==> config.mk <==
export PLATFORM = asap7
export DESIGN_NAME = branch_predictor_flat
export DESIGN_NICKNAME = d
export VERILOG_FILES = /design/src/rtl/branch_predictor_if.sv /design/src/rtl/branch_predictor.sv /design/src/flat_wrapper.sv
export SDC_FILE = /design/constraint.sdc
export NUM_CORES = 1
export LEC_CHECK = 0
export BUFFER_PORTS_ARGS = -buffer_cell BUFx2_ASAP7_75t_R
export CELL_PAD_IN_SITES_DETAIL_PLACEMENT = 1
export CELL_PAD_IN_SITES_GLOBAL_PLACEMENT = 1
export CORE_ASPECT_RATIO = 0.8
export CORE_UTILIZATION = 48
export CORNER = WC
export DETAILED_ROUTE_END_ITERATION = 7
export PLACE_DENSITY_LB_ADDON = 0.08
export SETUP_SLACK_MARGIN = 20.0
export SLEW_MARGIN = 20
export SYNTH_ARGS = -nofsm -noshare
export SYNTH_HDL_FRONTEND = slang
export SYNTH_SLANG_ARGS = --single-unit
export TNS_END_PERCENT = 1
==> constraint.sdc <==
# times in ps, capacitances in fF
create_clock -name clk -period 790 [get_ports clk]
set_input_delay 79 -clock clk [delete_from_list [all_inputs] [get_ports clk]]
set_output_delay 79 -clock clk [all_outputs]
set_load 2 [all_outputs]
==> src/rtl/branch_predictor_if.sv <==
// Decode/Execute branch-prediction bus between Fetch/pipeline control and the predictor.
// Latency: carries no state; it only groups the pipeline-facing signals.
// Backpressure: StallD/FlushE arrive from pipeline control, redirects go back to Fetch.
interface branch_predictor_if;
    // Decode-side inputs
    logic [31:0] InstrD;
    logic [31:0] PCPlus4D;
    logic        StallD;
    // Execute-side inputs
    logic        FlushE;
    logic        BranchTakenE;
    // Redirects back to Fetch
    logic        PCSrcD;
    logic [31:0] PCBranchD;
    logic        MissPredictionE;
    logic [31:0] BranchReturnE;

    // Pipeline/Fetch side: supplies instructions and outcomes, consumes redirects
    modport master (
        output InstrD, PCPlus4D, StallD, FlushE, BranchTakenE,
        input  PCSrcD, PCBranchD, MissPredictionE, BranchReturnE
    );

    // Predictor side
    modport slave (
        input  InstrD, PCPlus4D, StallD, FlushE, BranchTakenE,
        output PCSrcD, PCBranchD, MissPredictionE, BranchReturnE
    );
endinterface

==> src/rtl/branch_predictor.sv <==
// 2-bit saturating-counter branch predictor: predicts in Decode, resolves and trains in Execute.
// Latency: prediction and target are combinational in D; resolution is combinational in E, one cycle later.
// Backpressure: StallD, FlushE or a misprediction load a bubble into E; an E redirect masks the D prediction.
module branch_predictor #(
    parameter int          BHT_BITS = 6,
    parameter logic [1:0]  CTR_INIT = 2'b01
) (
    input logic          clk,
    input logic          reset,
    branch_predictor_if.slave bp
);

    localparam int BHT_SIZE = 1 << BHT_BITS;

    // Counter table
    logic [1:0]          r_ctr [BHT_SIZE];

    // Decode -> Execute entry
    logic                r_valid_e;
    logic                r_branch_e;
    logic                r_pred_e;
    logic [31:0]         r_target_e;
    logic [31:0]         r_pc4_e;
    logic [BHT_BITS-1:0] r_idx_e;

    // Decode-stage wires
    logic                w_is_branch_d;
    logic [31:0]         w_pc_d;
    logic [31:0]         w_imm_d;
    logic [31:0]         w_target_d;
    logic [BHT_BITS-1:0] w_idx_d;
    logic                w_pred_d;

    // Execute-stage wires
    logic                w_resolve_e;
    logic                w_miss_e;
    logic [1:0]          w_ctr_e;
    logic [1:0]          w_ctr_next_e;
    logic                w_bubble_e;

    // rs1/rs2/funct3 fields play no part in prediction
    logic                w_unused_instr;
    assign w_unused_instr = ^bp.InstrD[24:12];

    // Decode: recognise B-type, form target and look up the counter (no bypass from the E update)
    always_comb begin
        w_is_branch_d = (bp.InstrD[6:0] == 7'b1100011);
        w_pc_d        = bp.PCPlus4D - 32'd4;
        w_imm_d       = {{20{bp.InstrD[31]}}, bp.InstrD[7], bp.InstrD[30:25],
                         bp.InstrD[11:8], 1'b0};
        w_target_d    = w_pc_d + w_imm_d;
        w_idx_d       = w_pc_d[BHT_BITS+1:2];
        w_pred_d      = w_is_branch_d & r_ctr[w_idx_d][1];
    end

    // Execute: compare the carried prediction with the ALU outcome
    always_comb begin
        w_resolve_e = r_valid_e & r_branch_e & ~reset;
        w_miss_e    = w_resolve_e & (bp.BranchTakenE != r_pred_e);
        w_ctr_e     = r_ctr[r_idx_e];
        w_ctr_next_e = w_ctr_e;
        if (bp.BranchTakenE) begin
            if (w_ctr_e != 2'b11) w_ctr_next_e = w_ctr_e + 2'b01;
        end else begin
            if (w_ctr_e != 2'b00) w_ctr_next_e = w_ctr_e - 2'b01;
        end
        w_bubble_e  = bp.FlushE | w_miss_e | bp.StallD;
    end

    // Outputs: an E-stage redirect always overrides a D-stage prediction
    assign bp.PCSrcD          = w_pred_d & ~w_miss_e & ~reset;
    assign bp.PCBranchD       = w_target_d;
    assign bp.MissPredictionE = w_miss_e;
    assign bp.BranchReturnE   = bp.BranchTakenE ? r_target_e : r_pc4_e;

    // Decode -> Execute register: reset, then bubble, then load
    always_ff @(posedge clk) begin
        if (reset) begin
            r_valid_e  <= 1'b0;
            r_branch_e <= 1'b0;
            r_pred_e   <= 1'b0;
            r_target_e <= 32'd0;
            r_pc4_e    <= 32'd0;
            r_idx_e    <= '0;
        end else if (w_bubble_e) begin
            r_valid_e  <= 1'b0;
            r_branch_e <= 1'b0;
        end else begin
            r_valid_e  <= 1'b1;
            r_branch_e <= w_is_branch_d;
            r_pred_e   <= w_pred_d;
            r_target_e <= w_target_d;
            r_pc4_e    <= bp.PCPlus4D;
            r_idx_e    <= w_idx_d;
        end
    end

    // Counter table: initialise on reset, train only on resolved branches
    always_ff @(posedge clk) begin
        if (reset) begin
            for (int i = 0; i < BHT_SIZE; i++) begin
                r_ctr[i] <= CTR_INIT;
            end
        end else if (w_resolve_e) begin
            r_ctr[r_idx_e] <= w_ctr_next_e;
        end
    end

endmodule

==> src/flat_wrapper.sv <==
// flat-port wrapper written by rule: the top's interface ports become plain ports
module branch_predictor_flat 
#(
    parameter int          BHT_BITS = 6,
    parameter logic [1:0]  CTR_INIT = 2'b01
)
  (clk, reset, bp_InstrD, bp_PCPlus4D, bp_StallD, bp_FlushE, bp_BranchTakenE, bp_PCSrcD, bp_PCBranchD, bp_MissPredictionE, bp_BranchReturnE);
  branch_predictor_if bp_i ();
  input logic clk;
  input logic reset;
  input wire logic [$bits(bp_i.InstrD)-1:0] bp_InstrD;
  input wire logic [$bits(bp_i.PCPlus4D)-1:0] bp_PCPlus4D;
  input wire logic [$bits(bp_i.StallD)-1:0] bp_StallD;
  input wire logic [$bits(bp_i.FlushE)-1:0] bp_FlushE;
  input wire logic [$bits(bp_i.BranchTakenE)-1:0] bp_BranchTakenE;
  output wire logic [$bits(bp_i.PCSrcD)-1:0] bp_PCSrcD;
  output wire logic [$bits(bp_i.PCBranchD)-1:0] bp_PCBranchD;
  output wire logic [$bits(bp_i.MissPredictionE)-1:0] bp_MissPredictionE;
  output wire logic [$bits(bp_i.BranchReturnE)-1:0] bp_BranchReturnE;
  assign bp_i.InstrD = bp_InstrD;
  assign bp_i.PCPlus4D = bp_PCPlus4D;
  assign bp_i.StallD = bp_StallD;
  assign bp_i.FlushE = bp_FlushE;
  assign bp_i.BranchTakenE = bp_BranchTakenE;
  assign bp_PCSrcD = bp_i.PCSrcD;
  assign bp_PCBranchD = bp_i.PCBranchD;
  assign bp_MissPredictionE = bp_i.MissPredictionE;
  assign bp_BranchReturnE = bp_i.BranchReturnE;
  branch_predictor #(.BHT_BITS(BHT_BITS), .CTR_INIT(CTR_INIT)) u_core (.clk(clk), .reset(reset), .bp(bp_i));
endmodule
== Word-level counts from Yosys, hierarchy flattened ==
Memory sizes are Yosys's and may differ from the RTL's. A register that Yosys moved wholly into a read port is not among the register bits.
Cells that the tools add are included.
Storage, ports and cells
  memories: 1
  output and inout bits: 66
  memory bits (writable): 128
  flip-flop bits (word level): 73
Operators by class
  equality and inequality tests: 3
  reductions and logical operators: 3
  add/sub/neg operators: 4
  multiplexer cells: 15
  bitwise operators: 10
Memory list
  u_core.r_ctr: depth 64, bits a word 2, rd ports 2, clocked after Yosys merged registers in 1, write ports 64, RTL line branch_predictor.sv:16  | logic [1:0] r_ctr [BHT_SIZE];
Operator list (number)
  adder 32 bit: 1
  2-to-1 mux 32 bit: 1
  subtractor 32 x 3 -> 32 bit, second input constant: 1
  2-to-1 mux 6 bit: 3
  2-to-1 mux 2 bit: 4
  equality test 7 bit, second input constant: 1
  2-to-1 mux 1 bit: 7
  AND 1 bit: 6
  OR reduction 2 bit: 2
  adder 2 x 1 -> 2 bit, second input constant: 1
  != test 2 bit, second input constant: 1
  inverter 1 bit: 2
  OR 1 bit: 2
  nonzero test 2 bit: 1
  subtractor 2 x 1 -> 2 bit, second input constant: 1
  != test 1 bit: 1

== Longest topological paths before layout ==
Gate-level depths: netlist (run 1).
  depth in word-level cells: 7
  mapped depth: 15

== Worst setup path after synthesis (run 1) ==
No wires, ideal clock.
  kind: in2out
  start point: input port bp_PCPlus4D[4]
  end point: output port bp_PCBranchD[27]
  stages on the path: 14
  arrival: 677.2 ps
  path buffers: 4
  data required time: 711.0 ps
  path slack: 33.8 ps
  cells stage by stage: BUFx4f -> OR5x1 -> BUFx6f -> BUFx4f -> BUFx3 -> OA211x2 -> OR3x1 -> OA211x2 -> OAI21x1 -> AND2x2 -> OA21x2 -> OA21x2 -> OAI21x1 -> XOR2x2
On the way
  cells in the longest elaborated chain, start to end: 2
RTL lines
  start, declared: RTL line flat_wrapper.sv:12  | input wire logic [$bits(bp_i.PCPlus4D)-1:0] bp_PCPlus4D;
  subtractor 32 x 3 -> 32 bit: RTL line branch_predictor.sv:48  | w_pc_d = bp.PCPlus4D - 32'd4;
  adder 32 bit: RTL line branch_predictor.sv:51  | w_target_d = w_pc_d + w_imm_d;
  end, declared: RTL line flat_wrapper.sv:17  | output wire logic [$bits(bp_i.PCBranchD)-1:0] bp_PCBranchD;
Every way passes these cells.

== Worst setup path in the final report (run 1) ==
  start point: input port bp_PCPlus4D[15]
  end point: output port bp_PCBranchD[31]
Same word-level chain as after synthesis.

==> results of run 1 <==
[cells in the final DEF (no fill, tap or decap), types with 10 or more instances in the layout]
cell type and instances:
AND2x2_ASAP7_75t_R 51, OR4x1_ASAP7_75t_R 24, AO21x1_ASAP7_75t_R 107, INVx1_ASAP7_75t_R 223, OAI21x1_ASAP7_75t_R 52, BUFx6f_ASAP7_75t_R 22
OA211x2_ASAP7_75t_R 160, BUFx16f_ASAP7_75t_R 12, BUFx3_ASAP7_75t_R 14, OA21x2_ASAP7_75t_R 186, OR3x1_ASAP7_75t_R 143, AO22x1_ASAP7_75t_R 13
AND3x1_ASAP7_75t_R 56, NOR2x1_ASAP7_75t_R 71, AO32x1_ASAP7_75t_R 10, XNOR2x2_ASAP7_75t_R 63, AND4x1_ASAP7_75t_R 11, XOR2x2_ASAP7_75t_R 13
DFFHQNx1_ASAP7_75t_R 205, BUFx2_ASAP7_75t_R 189, NAND3x1_ASAP7_75t_R 23, NAND2x1_ASAP7_75t_R 192, OR2x2_ASAP7_75t_R 43
[cell families (layout without fill, tap and decap cells)]
| logic type | after synthesis | count (layout) |
|---|---|---|
| buf+inv | 428 | 484 |
| flops | 206 | 206 |
| compound gates | 587 | 587 |
| xor+xnor | 78 | 78 |
| fa+ha+maj | 8 | 8 |
| simple gates | 641 | 642 |
[layout make-up]
type                    instances  area, µm²  share of cell area
clock buffers                  21       5.66              0.0236
inverters                     225       9.90              0.0413
multi-input cells            1315        139               0.581
clock inverters                 4      0.962             0.00402
repair buffers                234       19.5              0.0816
flip-flops and latches        206       60.1               0.251
well taps                     142       4.14              0.0173
[routing by layer]
layer,track usage,wire length [µm],up-vias
M1,-,-,6728
M2,0.324,2550,10000
M3,0.237,2690,944
M4,0.0201,507,133
M5,0.0218,169,0
M6,0,0,0
M7,0,0,-
[synth_stat cells, types with 8 or more instances]
| master | instances | area [µm²] |
|---|---|---|
| AO32x1_ASAP7_75t_R | 10 | 1.17 |
| XNOR2x2_ASAP7_75t_R | 63 | 10.1 |
| AO22x1_ASAP7_75t_R | 13 | 1.71 |
| NAND3x1_ASAP7_75t_R | 23 | 3.69 |
| OA211x2_ASAP7_75t_R | 160 | 18.7 |
| AND3x1_ASAP7_75t_R | 57 | 4.99 |
| INVx1_ASAP7_75t_R | 225 | 9.84 |
| OR3x1_ASAP7_75t_R | 143 | 12.5 |
| OR5x1_ASAP7_75t_R | 9 | 1.05 |
| OA31x2_ASAP7_75t_R | 9 | 1.97 |
| OA21x2_ASAP7_75t_R | 186 | 19.0 |
| AND4x1_ASAP7_75t_R | 12 | 1.22 |
| OAI21x1_ASAP7_75t_R | 52 | 6.07 |
| BUFx3_ASAP7_75t_R | 8 | 0.700 |
| OR4x1_ASAP7_75t_R | 25 | 2.55 |
| AO21x1_ASAP7_75t_R | 109 | 9.54 |
| OR2x2_ASAP7_75t_R | 42 | 3.67 |
| NOR3x1_ASAP7_75t_R | 8 | 1.28 |
| XOR2x2_ASAP7_75t_R | 13 | 2.08 |
| BUFx2_ASAP7_75t_R | 188 | 13.7 |
| AND2x2_ASAP7_75t_R | 51 | 4.46 |
| AO221x1_ASAP7_75t_R | 9 | 1.31 |
| NOR2x1_ASAP7_75t_R | 71 | 6.21 |
| NAND2x1_ASAP7_75t_R | 192 | 16.8 |
| DFFHQNx1_ASAP7_75t_R | 206 | 60.1 |
[power by group]
group	total, W	internal [W]	leakage (nW)	switching, W
clock network	0.000220	0.000121	132	0.0000983
logic	0.000172	0.0000782	2300	0.0000918
registers	0.000257	0.000252	589	0.00000441
[worst min-delay path: stages]
cell and delay, ps:
BUFx4_ASAP7_75t_R 42, OAI21x1_ASAP7_75t_R 18, OA21x2_ASAP7_75t_R 24
[per-stage QoR]
step / hold WS [ps] / area (µm²) / util
after CTS: 21.8 / 238 / 0.515
after global placement: 99.3 / 231 / 0.498
final: 25.1 / 239 / 0.517
after detailed placement: 101 / 231 / 0.498
after floorplan: 97.4 / 224 / -
after global routing: 19.5 / 239 / 0.517
[worst max-delay path by stage]
stage | depth (start not counted) | startpoint | slack, ps | endpoint
2_1_floorplan | 14 | bp_PCPlus4D[4] | 34 | bp_PCBranchD[27]
3_3_place_gp | 12 | bp_PCPlus4D[11] | -2 | bp_PCBranchD[30]
3_5_place_dp | 14 | bp_PCPlus4D[5] | -3 | bp_PCBranchD[27]
4_1_cts | 13 | bp_PCPlus4D[7] | 8 | bp_PCBranchD[27]
5_1_grt | 12 | bp_PCPlus4D[7] | 3 | bp_PCBranchD[31]
6_report | 12 | bp_PCPlus4D[15] | 11 | bp_PCBranchD[31]
[registers in the layout, indices dropped and copies added (netlist names), named ones only]
signal             flops
u_core.r_ctr         128
u_core.r_valid_e       1
u_core.r_pred_e        1
u_core.r_target_e     31
u_core.r_pc4_e        32
u_core.r_idx_e         6
u_core.r_branch_e      1
[timing repair]
| action | in CTS | in global routing |
|---|---|---|
| hold buffers | 0 | 0 |
| gates cloned | 2 | 1 |
| setup endpoints to repair | 12 | 13 |
| pin swaps | 9 | 11 |
| gates resized for setup | 19 | 20 |
| setup buffers | 4 | 6 |
==> out/qor.csv, run 1 <==
stage,metric,value,unit
status,outcome,finished clean,
clocking,clock root buffer,BUFx8_ASAP7_75t_R,
synthesis,xor and xnor fraction of the mapped netlist area,0.0559,
clocking,clock insertion delay at the later pin of the skew report,120,ps
floorplanning,effective utilization at floorplan,0.485,
place,post-detailed-placement half-perimeter wirelength,4.22,mm
synthesis,Async SR Flop Fraction,0,
layout,count of antenna diodes in the layout,0,
worst_setup_path,FF-to-FF path depth,10,
pwr,total power per unit cell area,2710,mW/mm²
timing,shortest period the worst path allows,779,ps
timing,Layout Skew,12.5,ps
layout,fraction of final layout cells sized beyond drive strength 1,0.408,
worst_setup_path,cell with the largest stage delay on the worst path,OR4x1_ASAP7_75t_R,
worst_setup_path,type of the worst setup path,primary input to output pin,
clocking,clk buf depth,3,
routing,Final Routed Wirelength,5.92,mm
floorplanning,number of top-level design ports,135,
timing,worst rel slew slack,0.233,
timing,Final Hold Viols,0,
timing,setup repair after global routing missed its margin,yes,
grt,wire length of the first global-routing pass,8.86,mm
routing,routed via count divided by cell count,8.31,
worst_setup_path,cell breakdown of the critical path,BUFx2 -> OR4x1 -> BUFx2 -> OR4x1 -> OA21x2 -> OA211x2 -> OR3x1 -> OR3x1 -> NOR2x1 -> AO21x1 -> XNOR2x2 -> BUFx2,
floorplanning,number of placement rows,71,
worst_setup_path,CP Buf/Inv Count,3,
timing,maximum achievable frequency,1.28,GHz
pwr,Max IR drop VDD,1.33,mV
synthesis,number of distinct library cell variants in the gate-level netlist after synthesis,45,
worst_setup_path,category of the worst setup path launch point,primary input,
clocking,clock-pin transition on the worst setup and hold timing paths,23,ps
layout,Post-layout nets,2067,
synthesis,register bit total from synthesis,206,
routing,via total after detailed routing,17800,
pwr,power after layout,0.000649,W
hold_path,worst hold path startpoint,reset,
timing,Total Negative Setup Slacks,0,ps
synthesis,fraction of the mapped netlist area in simple logic gates,0.265,
layout,Area Overhead vs Synth,6.77,%
synthesis,portion of the post-synthesis area used by sequential elements,0.268,
synthesis,Syn. warnings,1,
synthesis,dominant synthesized flop cell,DFFHQNx1_ASAP7_75t_R,
grt,vias in the first global route,16300,
worst_setup_path,"Data arrival, critical path",700,ps
place,number of cells after detailed placement,2109,
clocking,clock tree from TritonCTS,done,
hold_path,Min-Delay Endpoint,u_core.r_ctr[4][1]$_SDFFCE_PN0P_,
clocking,H-tree lvl count,1,
synthesis,synthesized-area fraction occupied by adder cells,0.00501,
hold_path,worst min path class,primary input to flop,
grt,overflow left after global routing,0,
worst_setup_path,"reg-to-reg slack, setup",65,ps
pwr,Pleak,3020,nW
synthesis,complex-gate fraction of the synthesized area,0.294,
routing,remaining antenna violation count,0,
synthesis,largest family of logic cells by synthesized area,compound AO/OA/AOI/OAI gates,
layout,Filler Cells Inserted,3267,
synthesis,syn nets,2018,
worst_setup_path,CP Data Required Time,711,ps
floorplanning,width of the die,26.2,µm
routing,WL per Instance,2.76,µm
synthesis,synthesized area,224,µm²
worst_setup_path,Crit path top cell by count,BUFx2_ASAP7_75t_R,
routing,router iterations before antenna repair,4,
run,Max Cap Viol,0,
routing,DRC violation count after routing,0,
timing,number of slew-limit violations in the final report,0,
floorplanning,Die Ht,21.3,µm
worst_setup_path,CP peak stage delay,89,ps
timing,actual slew at the worst max-slew pin,245,ps
grt,overall global routing resource usage,0.124,
synthesis,mean instance size in the synthesized netlist,0.115,µm²
floorplanning,die area,558,µm²
routing,number of DRC markers in iteration 0,433,
layout,final std cells w/o fill,2147,
worst_setup_path,Crit path max-delay family,simple AND/OR/NAND/NOR gates,
floorplanning,Placeable Area,463,µm²
synthesis,gate count of the mapped netlist,1948,
place,RD Place Congestion,0.591,
clocking,total number of clock tree sinks,206,
place,worst slack at placement,-3.43,ps
worst_setup_path,type of destination of the critical path,output pin,
hold_path,hold path depth,3,
timing,Final setup viols,0,
clocking,Num CTS Buffers,15,
timing,post-layout worst setup margin,10.5,ps
grt,maximum number of pins on one net before global-route repair,65,
timing,period utilization,0.987,
worst_setup_path,Reg2Reg Capture Point,u_core.r_ctr[1][0]$_SDFFCE_PN1P_,
worst_setup_path,maximum fanout along the worst path,8,
place,Port Buf Inserts,121,
Note: power is estimated with default switching activity, not from simulation.
==> run 2: changes to the inputs <==
--- a/config.mk
+++ b/config.mk
@@ -12,6 +12,7 @@
 export CORE_UTILIZATION = 48
 export CORNER = WC
 export DETAILED_ROUTE_END_ITERATION = 7
+export MAX_ROUTING_LAYER = M5
 export PLACE_DENSITY_LB_ADDON = 0.08
 export SETUP_SLACK_MARGIN = 20.0
 export SLEW_MARGIN = 20
==> constraint.sdc (replaced) <==
# times in ps, capacitances in fF
create_clock -name clk -period 790 [get_ports clk]
set_input_delay 39.5 -clock clk [delete_from_list [all_inputs] [get_ports clk]]
set_output_delay 39.5 -clock clk [all_outputs]
set_load 2 [all_outputs]
==> run 2 against run 1 <==
- final cell count fell by 2.6%
- power fell by 0.61%
- register-to-register slack got worse by 19 ps
- critical path type unchanged
==> out/qor.csv, run 2 (synthesis gave the netlist of run 1 again) <==
stage,metric,value,unit
floorplanning,die area,558,µm²
timing,setup repair after global routing missed its margin,no,
floorplanning,effective utilization at floorplan,0.485,
timing,Final Hold Viols,0,
pwr,Max IR drop VDD,1.78,mV
layout,largest registers,"u_core.r_ctr (128), u_core.r_pc4_e (32), u_core.r_target_e (31)",
timing,worst rel slew slack,0.267,
floorplanning,number of placement rows,71,
timing,number of slew-limit violations in the final report,0,
clocking,Num CTS Buffers,15,
routing,router iterations before antenna repair,4,
routing,routed via count divided by cell count,8.37,
timing,period utilization,0.948,
run,Max Cap Viol,0,
timing,Final setup viols,0,
floorplanning,width of the die,26.2,µm
worst_setup_path,cell with the largest stage delay on the worst path,OR4x1_ASAP7_75t_R,
worst_setup_path,Crit path top cell by count,BUFx2_ASAP7_75t_R,
pwr,Pleak,2910,nW
place,Port Buf Inserts,121,
grt,overflow left after global routing,0,
layout,Filler Cells Inserted,3267,
layout,final std cells w/o fill,2091,
worst_setup_path,"Data arrival, critical path",709,ps
layout,Area Overhead vs Synth,4.29,%
routing,M4 routed WL,483,µm
place,number of cells after detailed placement,2061,
layout,most frequent cells in the layout,"INVx1_ASAP7_75t_R (223), DFFHQNx1_ASAP7_75t_R (205), NAND2x1_ASAP7_75t_R (192)",
timing,actual slew at the worst max-slew pin,234,ps
floorplanning,Die Ht,21.3,µm
routing,number of DRC markers in iteration 0,453,
grt,overall global routing resource usage,0.161,
clocking,setup fix buffers added after clock tree synthesis,0,
timing,shortest period the worst path allows,749,ps
layout,"commonest non-fill, non-tap cell in the layout",INVx1_ASAP7_75t_R,
worst_setup_path,maximum fanout along the worst path,10,
worst_setup_path,type of the worst setup path,primary input to output pin,
grt,vias in the first global route,16000,
layout,fraction of final layout cells sized beyond drive strength 1,0.389,
worst_setup_path,CP Data Required Time,751,ps
routing,Final Routed Wirelength,5.88,mm
timing,maximum achievable frequency,1.34,GHz
grt,maximum number of pins on one net before global-route repair,77,
clocking,clock-pin transition on the worst setup and hold timing paths,23,ps
layout,count of antenna diodes in the layout,0,
pwr,power after layout,0.000645,W
place,post-detailed-placement half-perimeter wirelength,4.14,mm
layout,Biggest register,u_core.r_ctr,
floorplanning,number of top-level design ports,135,
clocking,clock insertion delay at the later pin of the skew report,120,ps
worst_setup_path,CP peak stage delay,117,ps
status,outcome,finished clean,
layout,Post-layout nets,2011,
hold_path,worst min path class,primary input to flop,
clocking,clock root buffer,BUFx8_ASAP7_75t_R,
routing,total M3 wirelength after detailed routing,2.65,mm
worst_setup_path,type of destination of the critical path,output pin,
grt,wire length of the first global-routing pass,8.86,mm
clocking,clk buf depth,3,
timing,Layout Skew,12.2,ps
timing,Total Negative Setup Slacks,0,ps
clocking,total number of clock tree sinks,206,
routing,remaining antenna violation count,0,
routing,via total after detailed routing,17500,
clocking,clock tree from TritonCTS,done,
timing,final worst hold slack,6.98,ps
place,RD Place Congestion,0.638,
floorplanning,Placeable Area,463,µm²
worst_setup_path,category of the worst setup path launch point,primary input,
routing,WL per Instance,2.81,µm
routing,DRC violation count after routing,0,
pwr,total power per unit cell area,2760,mW/mm²
routing,M2 Routed Length,2.60,mm
layout,fin util,0.505,
layout,max reg flops,128,
worst_setup_path,cell breakdown of the critical path,BUFx2 -> OR4x1 -> OR4x1 -> BUFx2 -> NOR3x1 -> AOI211x1 -> OR3x1 -> OR3x1 -> NOR2x1 -> AO21x1 -> XNOR2x2 -> BUFx2,
clocking,H-tree lvl count,1,
## run 2: metrics by stage
step                setup WS [ps]  instance area (µm²)
finish                       41.0                  234
global route                 26.0                  234
CTS                          47.6                  234
detailed placement           49.2                  227
global placement             51.3                  227
floorplan                     103                  224
## run 2: per-layer routing
| layer | part of all wire | global-route usage |
|---|---|---|
| M2 | 0.44 | 0.327 |
| M3 | 0.45 | 0.235 |
| M4 | 0.082 | 0.0238 |
| M5 | 0.024 | 0.0177 |
| M6 | 0 | - |
| M7 | 0 | - |
## run 2: area by class of cell
cell class	instances	area [µm²]	share of cell area
clock buffers	19	5.57	0.0238
multi-input cells	1314	139	0.594
repair buffers	179	14.4	0.0615
flip-flops and latches	206	60.1	0.257
clock inverters	6	0.816	0.00349
well taps	142	4.14	0.0177
inverters	225	9.90	0.0423
## run 2: final timing paths
kind	from	end	slack, ps	cells after the start
worst max-delay path	bp_PCPlus4D[14]	bp_PCBranchD[31]	41	12
worst min-delay path	bp_StallD	u_core.r_valid_e$_SDFF_PP0_	7	3
worst max register to register	flop	u_core.r_ctr[17][0]$_SDFFCE_PN1P_	46	10
worst min register to register	u_core.r_ctr[53][0]$_SDFFCE_PN1P_	u_core.r_ctr[53][0]$_SDFFCE_PN1P_	100	2
## run 2: repair_timing
item | in CTS | in global routing
hold endpoints to repair | 2 | 2
resized for setup | 0 | 0
hold buffers | 3 | 2
## run 2: power breakdown
group / switching (W) / internal (W) / total (W)
Clock: 0.0000978 / 0.000121 / 0.000219
Combinational: 0.0000915 / 0.0000754 / 0.000169
Sequential: 0.00000446 / 0.000252 / 0.000257
## run 2: critical path: cells and delay by family
kind,cells,cell delay [ps]
AOI/OAI and AO/OA,2,79
xor gates and xnor gates,1,66
buffers and inverters,3,144
and+or+nand+nor,6,374
==> run 3: changes to the inputs <==
--- a/config.mk
+++ b/config.mk
@@ -5,6 +5,7 @@
 export SDC_FILE = /design/constraint.sdc
 export NUM_CORES = 1
 export LEC_CHECK = 0
+export ABC_AREA = 1
 export BUFFER_PORTS_ARGS = -buffer_cell BUFx2_ASAP7_75t_R
 export CELL_PAD_IN_SITES_DETAIL_PLACEMENT = 1
 export CELL_PAD_IN_SITES_GLOBAL_PLACEMENT = 1
==> run 3 against run 2 <==
- sequential power about the same
- worst hold slack lost 2.3 ps
- register-to-register slack gained 32 ps
- non-clock buffer count rose by 25
- utilization is 2.5 points higher
- global-route usage increased by 0.17 points
- first-iteration DRC count decreased by 38%
- final cell count fell by 0.91%
- combinational power rose by 7%
- synthesized cell count down 6.7%
- clock power down 7%
- highest routed layer unchanged
==> out/qor.csv, run 3 <==
stage,metric,value,unit
synthesis,top cells by instance count after synthesis,"INVx1_ASAP7_75t_R (254), DFFHQNx1_ASAP7_75t_R (206), AO21x1_ASAP7_75t_R (190)",
layout,fin util,0.531,
layout,Area Overhead vs Synth,8.49,%
pwr,power after layout,0.000641,W
worst_setup_path,cell with the largest stage delay on the worst path,NAND3x2_ASAP7_75t_R,
timing,number of slew-limit violations in the final report,0,
routing,WL per Instance,2.68,µm
grt,vias in the first global route,14700,
grt,overflow left after global routing,0,
synthesis,Synth area leader,DFFHQNx1_ASAP7_75t_R,
floorplanning,number of placement rows,68,
worst_setup_path,CP Buf/Inv Count,6,
routing,DRC violation count after routing,0,
timing,period utilization,0.942,
layout,most frequent cells in the layout,"INVx1_ASAP7_75t_R (249), DFFHQNx1_ASAP7_75t_R (205), BUFx2_ASAP7_75t_R (192)",
layout,largest registers,"u_core.r_ctr (128), u_core.r_pc4_e (32), u_core.r_target_e (31)",
layout,count of antenna diodes in the layout,0,
worst_setup_path,type of the worst setup path,primary input to output pin,
worst_setup_path,cell breakdown of the critical path,BUFx2 -> BUFx2 -> NOR2x1 -> NAND2x1 -> NOR2x2 -> NAND3x2 -> AND2x2 -> OAI21x1 -> NAND2x1 -> BUFx3 -> AOI21x1 -> NAND2x1 -> NOR2x1 -> NAND2x1 -> INVx1 -> OAI21x1 -> NAND2x1 -> INVx1 -> BUFx2,
synthesis,number of distinct library cell variants in the gate-level netlist after synthesis,35,
routing,DR top layer,M5,
worst_setup_path,Crit path max-delay family,simple AND/OR/NAND/NOR gates,
status,outcome,finished clean,
grt,wire length of the first global-routing pass,8.31,mm
synthesis,mean instance size in the synthesized netlist,0.115,µm²
timing,actual slew at the worst max-slew pin,261,ps
timing,post-layout worst setup margin,45.9,ps
routing,routed via count divided by cell count,7.81,
synthesis,Area contributors post-synth,"DFFHQNx1_ASAP7_75t_R (29%), AO21x1_ASAP7_75t_R (7.9%), AOI21x1_ASAP7_75t_R (7.9%)",
floorplanning,number of top-level design ports,135,
routing,M4 routed WL,517,µm
layout,fraction of final layout cells sized beyond drive strength 1,0.273,
routing,M2 Routed Length,2.49,mm
timing,Final setup viols,0,
grt,maximum number of pins on one net before global-route repair,84,
timing,Layout Skew,12.5,ps
place,Port Buf Inserts,121,
place,post-detailed-placement half-perimeter wirelength,3.99,mm
timing,setup repair after global routing missed its margin,yes,
worst_setup_path,"Data arrival, critical path",705,ps
synthesis,gate count of the mapped netlist,1818,
layout,max reg flops,128,
floorplanning,effective utilization at floorplan,0.489,
clocking,H-tree lvl count,1,
routing,via total after detailed routing,16200,
grt,overall global routing resource usage,0.163,
clocking,Num CTS Buffers,14,
floorplanning,Placeable Area,427,µm²
synthesis,dominant synthesized flop cell,DFFHQNx1_ASAP7_75t_R,
synthesis,syn nets,1888,
pwr,Pleak,2680,nW
worst_setup_path,category of the worst setup path launch point,primary input,
routing,total M3 wirelength after detailed routing,2.44,mm
timing,worst rel slew slack,0.184,
clocking,clock tree from TritonCTS,done,
timing,Total Negative Setup Slacks,0,ps
floorplanning,die area,524,µm²
routing,Final Routed Wirelength,5.55,mm
hold_path,worst min path class,primary input to flop,
synthesis,synthesized area,209,µm²
worst_setup_path,type of destination of the critical path,output pin,
pwr,Max IR drop VDD,1.36,mV
synthesis,Async SR Flop Fraction,0,
layout,Filler Cells Inserted,3131,
clocking,total number of clock tree sinks,206,
floorplanning,width of the die,25.3,µm
timing,Final Hold Viols,0,
worst_setup_path,CP peak stage delay,54,ps
run,Max Cap Viol,0,
synthesis,register bit total from synthesis,206,
worst_setup_path,maximum fanout along the worst path,7,
synthesis,cell with the most instances after synthesis,INVx1_ASAP7_75t_R,
synthesis,Syn. warnings,1,
floorplanning,Die Ht,20.7,µm
pwr,total power per unit cell area,2830,mW/mm²
timing,shortest period the worst path allows,744,ps
routing,number of DRC markers in iteration 0,282,
clocking,clock root buffer,BUFx8_ASAP7_75t_R,
layout,"commonest non-fill, non-tap cell in the layout",INVx1_ASAP7_75t_R,
clocking,clock-pin transition on the worst setup and hold timing paths,23,ps
place,RD Place Congestion,0.658,
timing,maximum achievable frequency,1.34,GHz
worst_setup_path,CP Data Required Time,751,ps
worst_setup_path,Crit path top cell by count,NAND2x1_ASAP7_75t_R,
synthesis,portion of the post-synthesis area used by sequential elements,0.287,
layout,Post-layout nets,2000,
routing,router iterations before antenna repair,4,
clocking,clk buf depth,3,
place,worst slack at placement,43.1,ps
layout,Biggest register,u_core.r_ctr,
clocking,clock insertion delay at the later pin of the skew report,120,ps
synthesis,fraction of post-synthesis cell area in the top cell type by area,0.287,
routing,remaining antenna violation count,0,
run 3: changes by cell type in the layout (fill, tap and decap cells not counted), moves of 37 or more:
cell / delta
NOR2x1_ASAP7_75t_R: +87
OR3x1_ASAP7_75t_R: -105
AOI21x1_ASAP7_75t_R: +134
OAI21x1_ASAP7_75t_R: +68
BUFx2_ASAP7_75t_R: +39
AND2x2_ASAP7_75t_R: +79
OA211x2_ASAP7_75t_R: -132
AND3x1_ASAP7_75t_R: -37
AOI22x1_ASAP7_75t_R: +64
OA21x2_ASAP7_75t_R: -136
XNOR2x2_ASAP7_75t_R: -58
AO21x1_ASAP7_75t_R: +81
run 3: where the power goes:
group / total, W / internal (W) / switching (W) / leakage (nW)
combinational: 0.000181 / 0.0000709 / 0.000108 / 1970
sequential: 0.000256 / 0.000251 / 0.00000438 / 590
clock: 0.000204 / 0.000113 / 0.0000908 / 118
run 3: tightest hold or removal path: cells and delay by family:
family                 cells  cell delay [ps]
buffers and inverters      2               54
AO/OA/AOI/OAI              1               48
run 3: stage by stage:
stage / std cells / instance area (µm²) / hold WS, ps
floorplan: 1818 / 209 / 53.2
global placement: 1996 / 217 / 75.1
detailed placement: 1996 / 217 / 76.3
CTS: 2062 / 226 / 0.414
global route: 2072 / 227 / 0.713
finish: 2072 / 227 / 4.70
run 3: cell type report:
cell class / instances / area (µm²) / area share
multi-input combinational: 1246 / 130 / 0.573
sequential: 206 / 60.1 / 0.265
timing repair buffer: 204 / 15.4 / 0.0681
inverter: 258 / 11.5 / 0.0506
clock buffer: 21 / 5.44 / 0.0240
tap: 136 / 3.97 / 0.0175
clock inverter: 1 / 0.321 / 0.00141
run 3: logic make-up (layout without fill, tap and decap cells):
family | count (synthesis) | count (layout) | share of synthesized area
xor+xnor | 54 | 54 | 0.0416
buf+inv | 366 | 484 | 0.0926
fa+ha+maj | 6 | 6 | 0.00411
simple gates | 571 | 571 | 0.250
compound gates | 615 | 615 | 0.324
flops | 206 | 206 | 0.287
run 3: worst paths after layout:
| kind | start | to | slack, ps | cells past startpoint |
|---|---|---|---|---|
| max | bp_PCPlus4D[14] | bp_PCBranchD[30] | 46 | 19 |
| max reg2reg | flop | u_core.r_ctr[17][1]$_SDFFCE_PN0P_ | 78 | 12 |
| min reg2reg | u_core.r_ctr[39][0]$_SDFFCE_PN1P_ | u_core.r_ctr[39][0]$_SDFFCE_PN1P_ | 76 | 1 |
| min | bp_PCPlus4D[17] | u_core.r_pc4_e[17]$_SDFFE_PP0N_ | 5 | 3 |
run 3: repair_timing:
action | in CTS | in global routing
endpoints found under the setup margin | 0 | 10
hold buffers | 44 | 4
setup buffers | 0 | 6
hold endpoints to repair | 34 | 4
resized for setup | 0 | 6
run 3: metal layers:
layer,GRT usage,vias up
M7,-,-
M3,0.230,815
M1,-,6146
M6,-,0
M2,0.336,9121
M5,0.0147,0
M4,0.0304,93
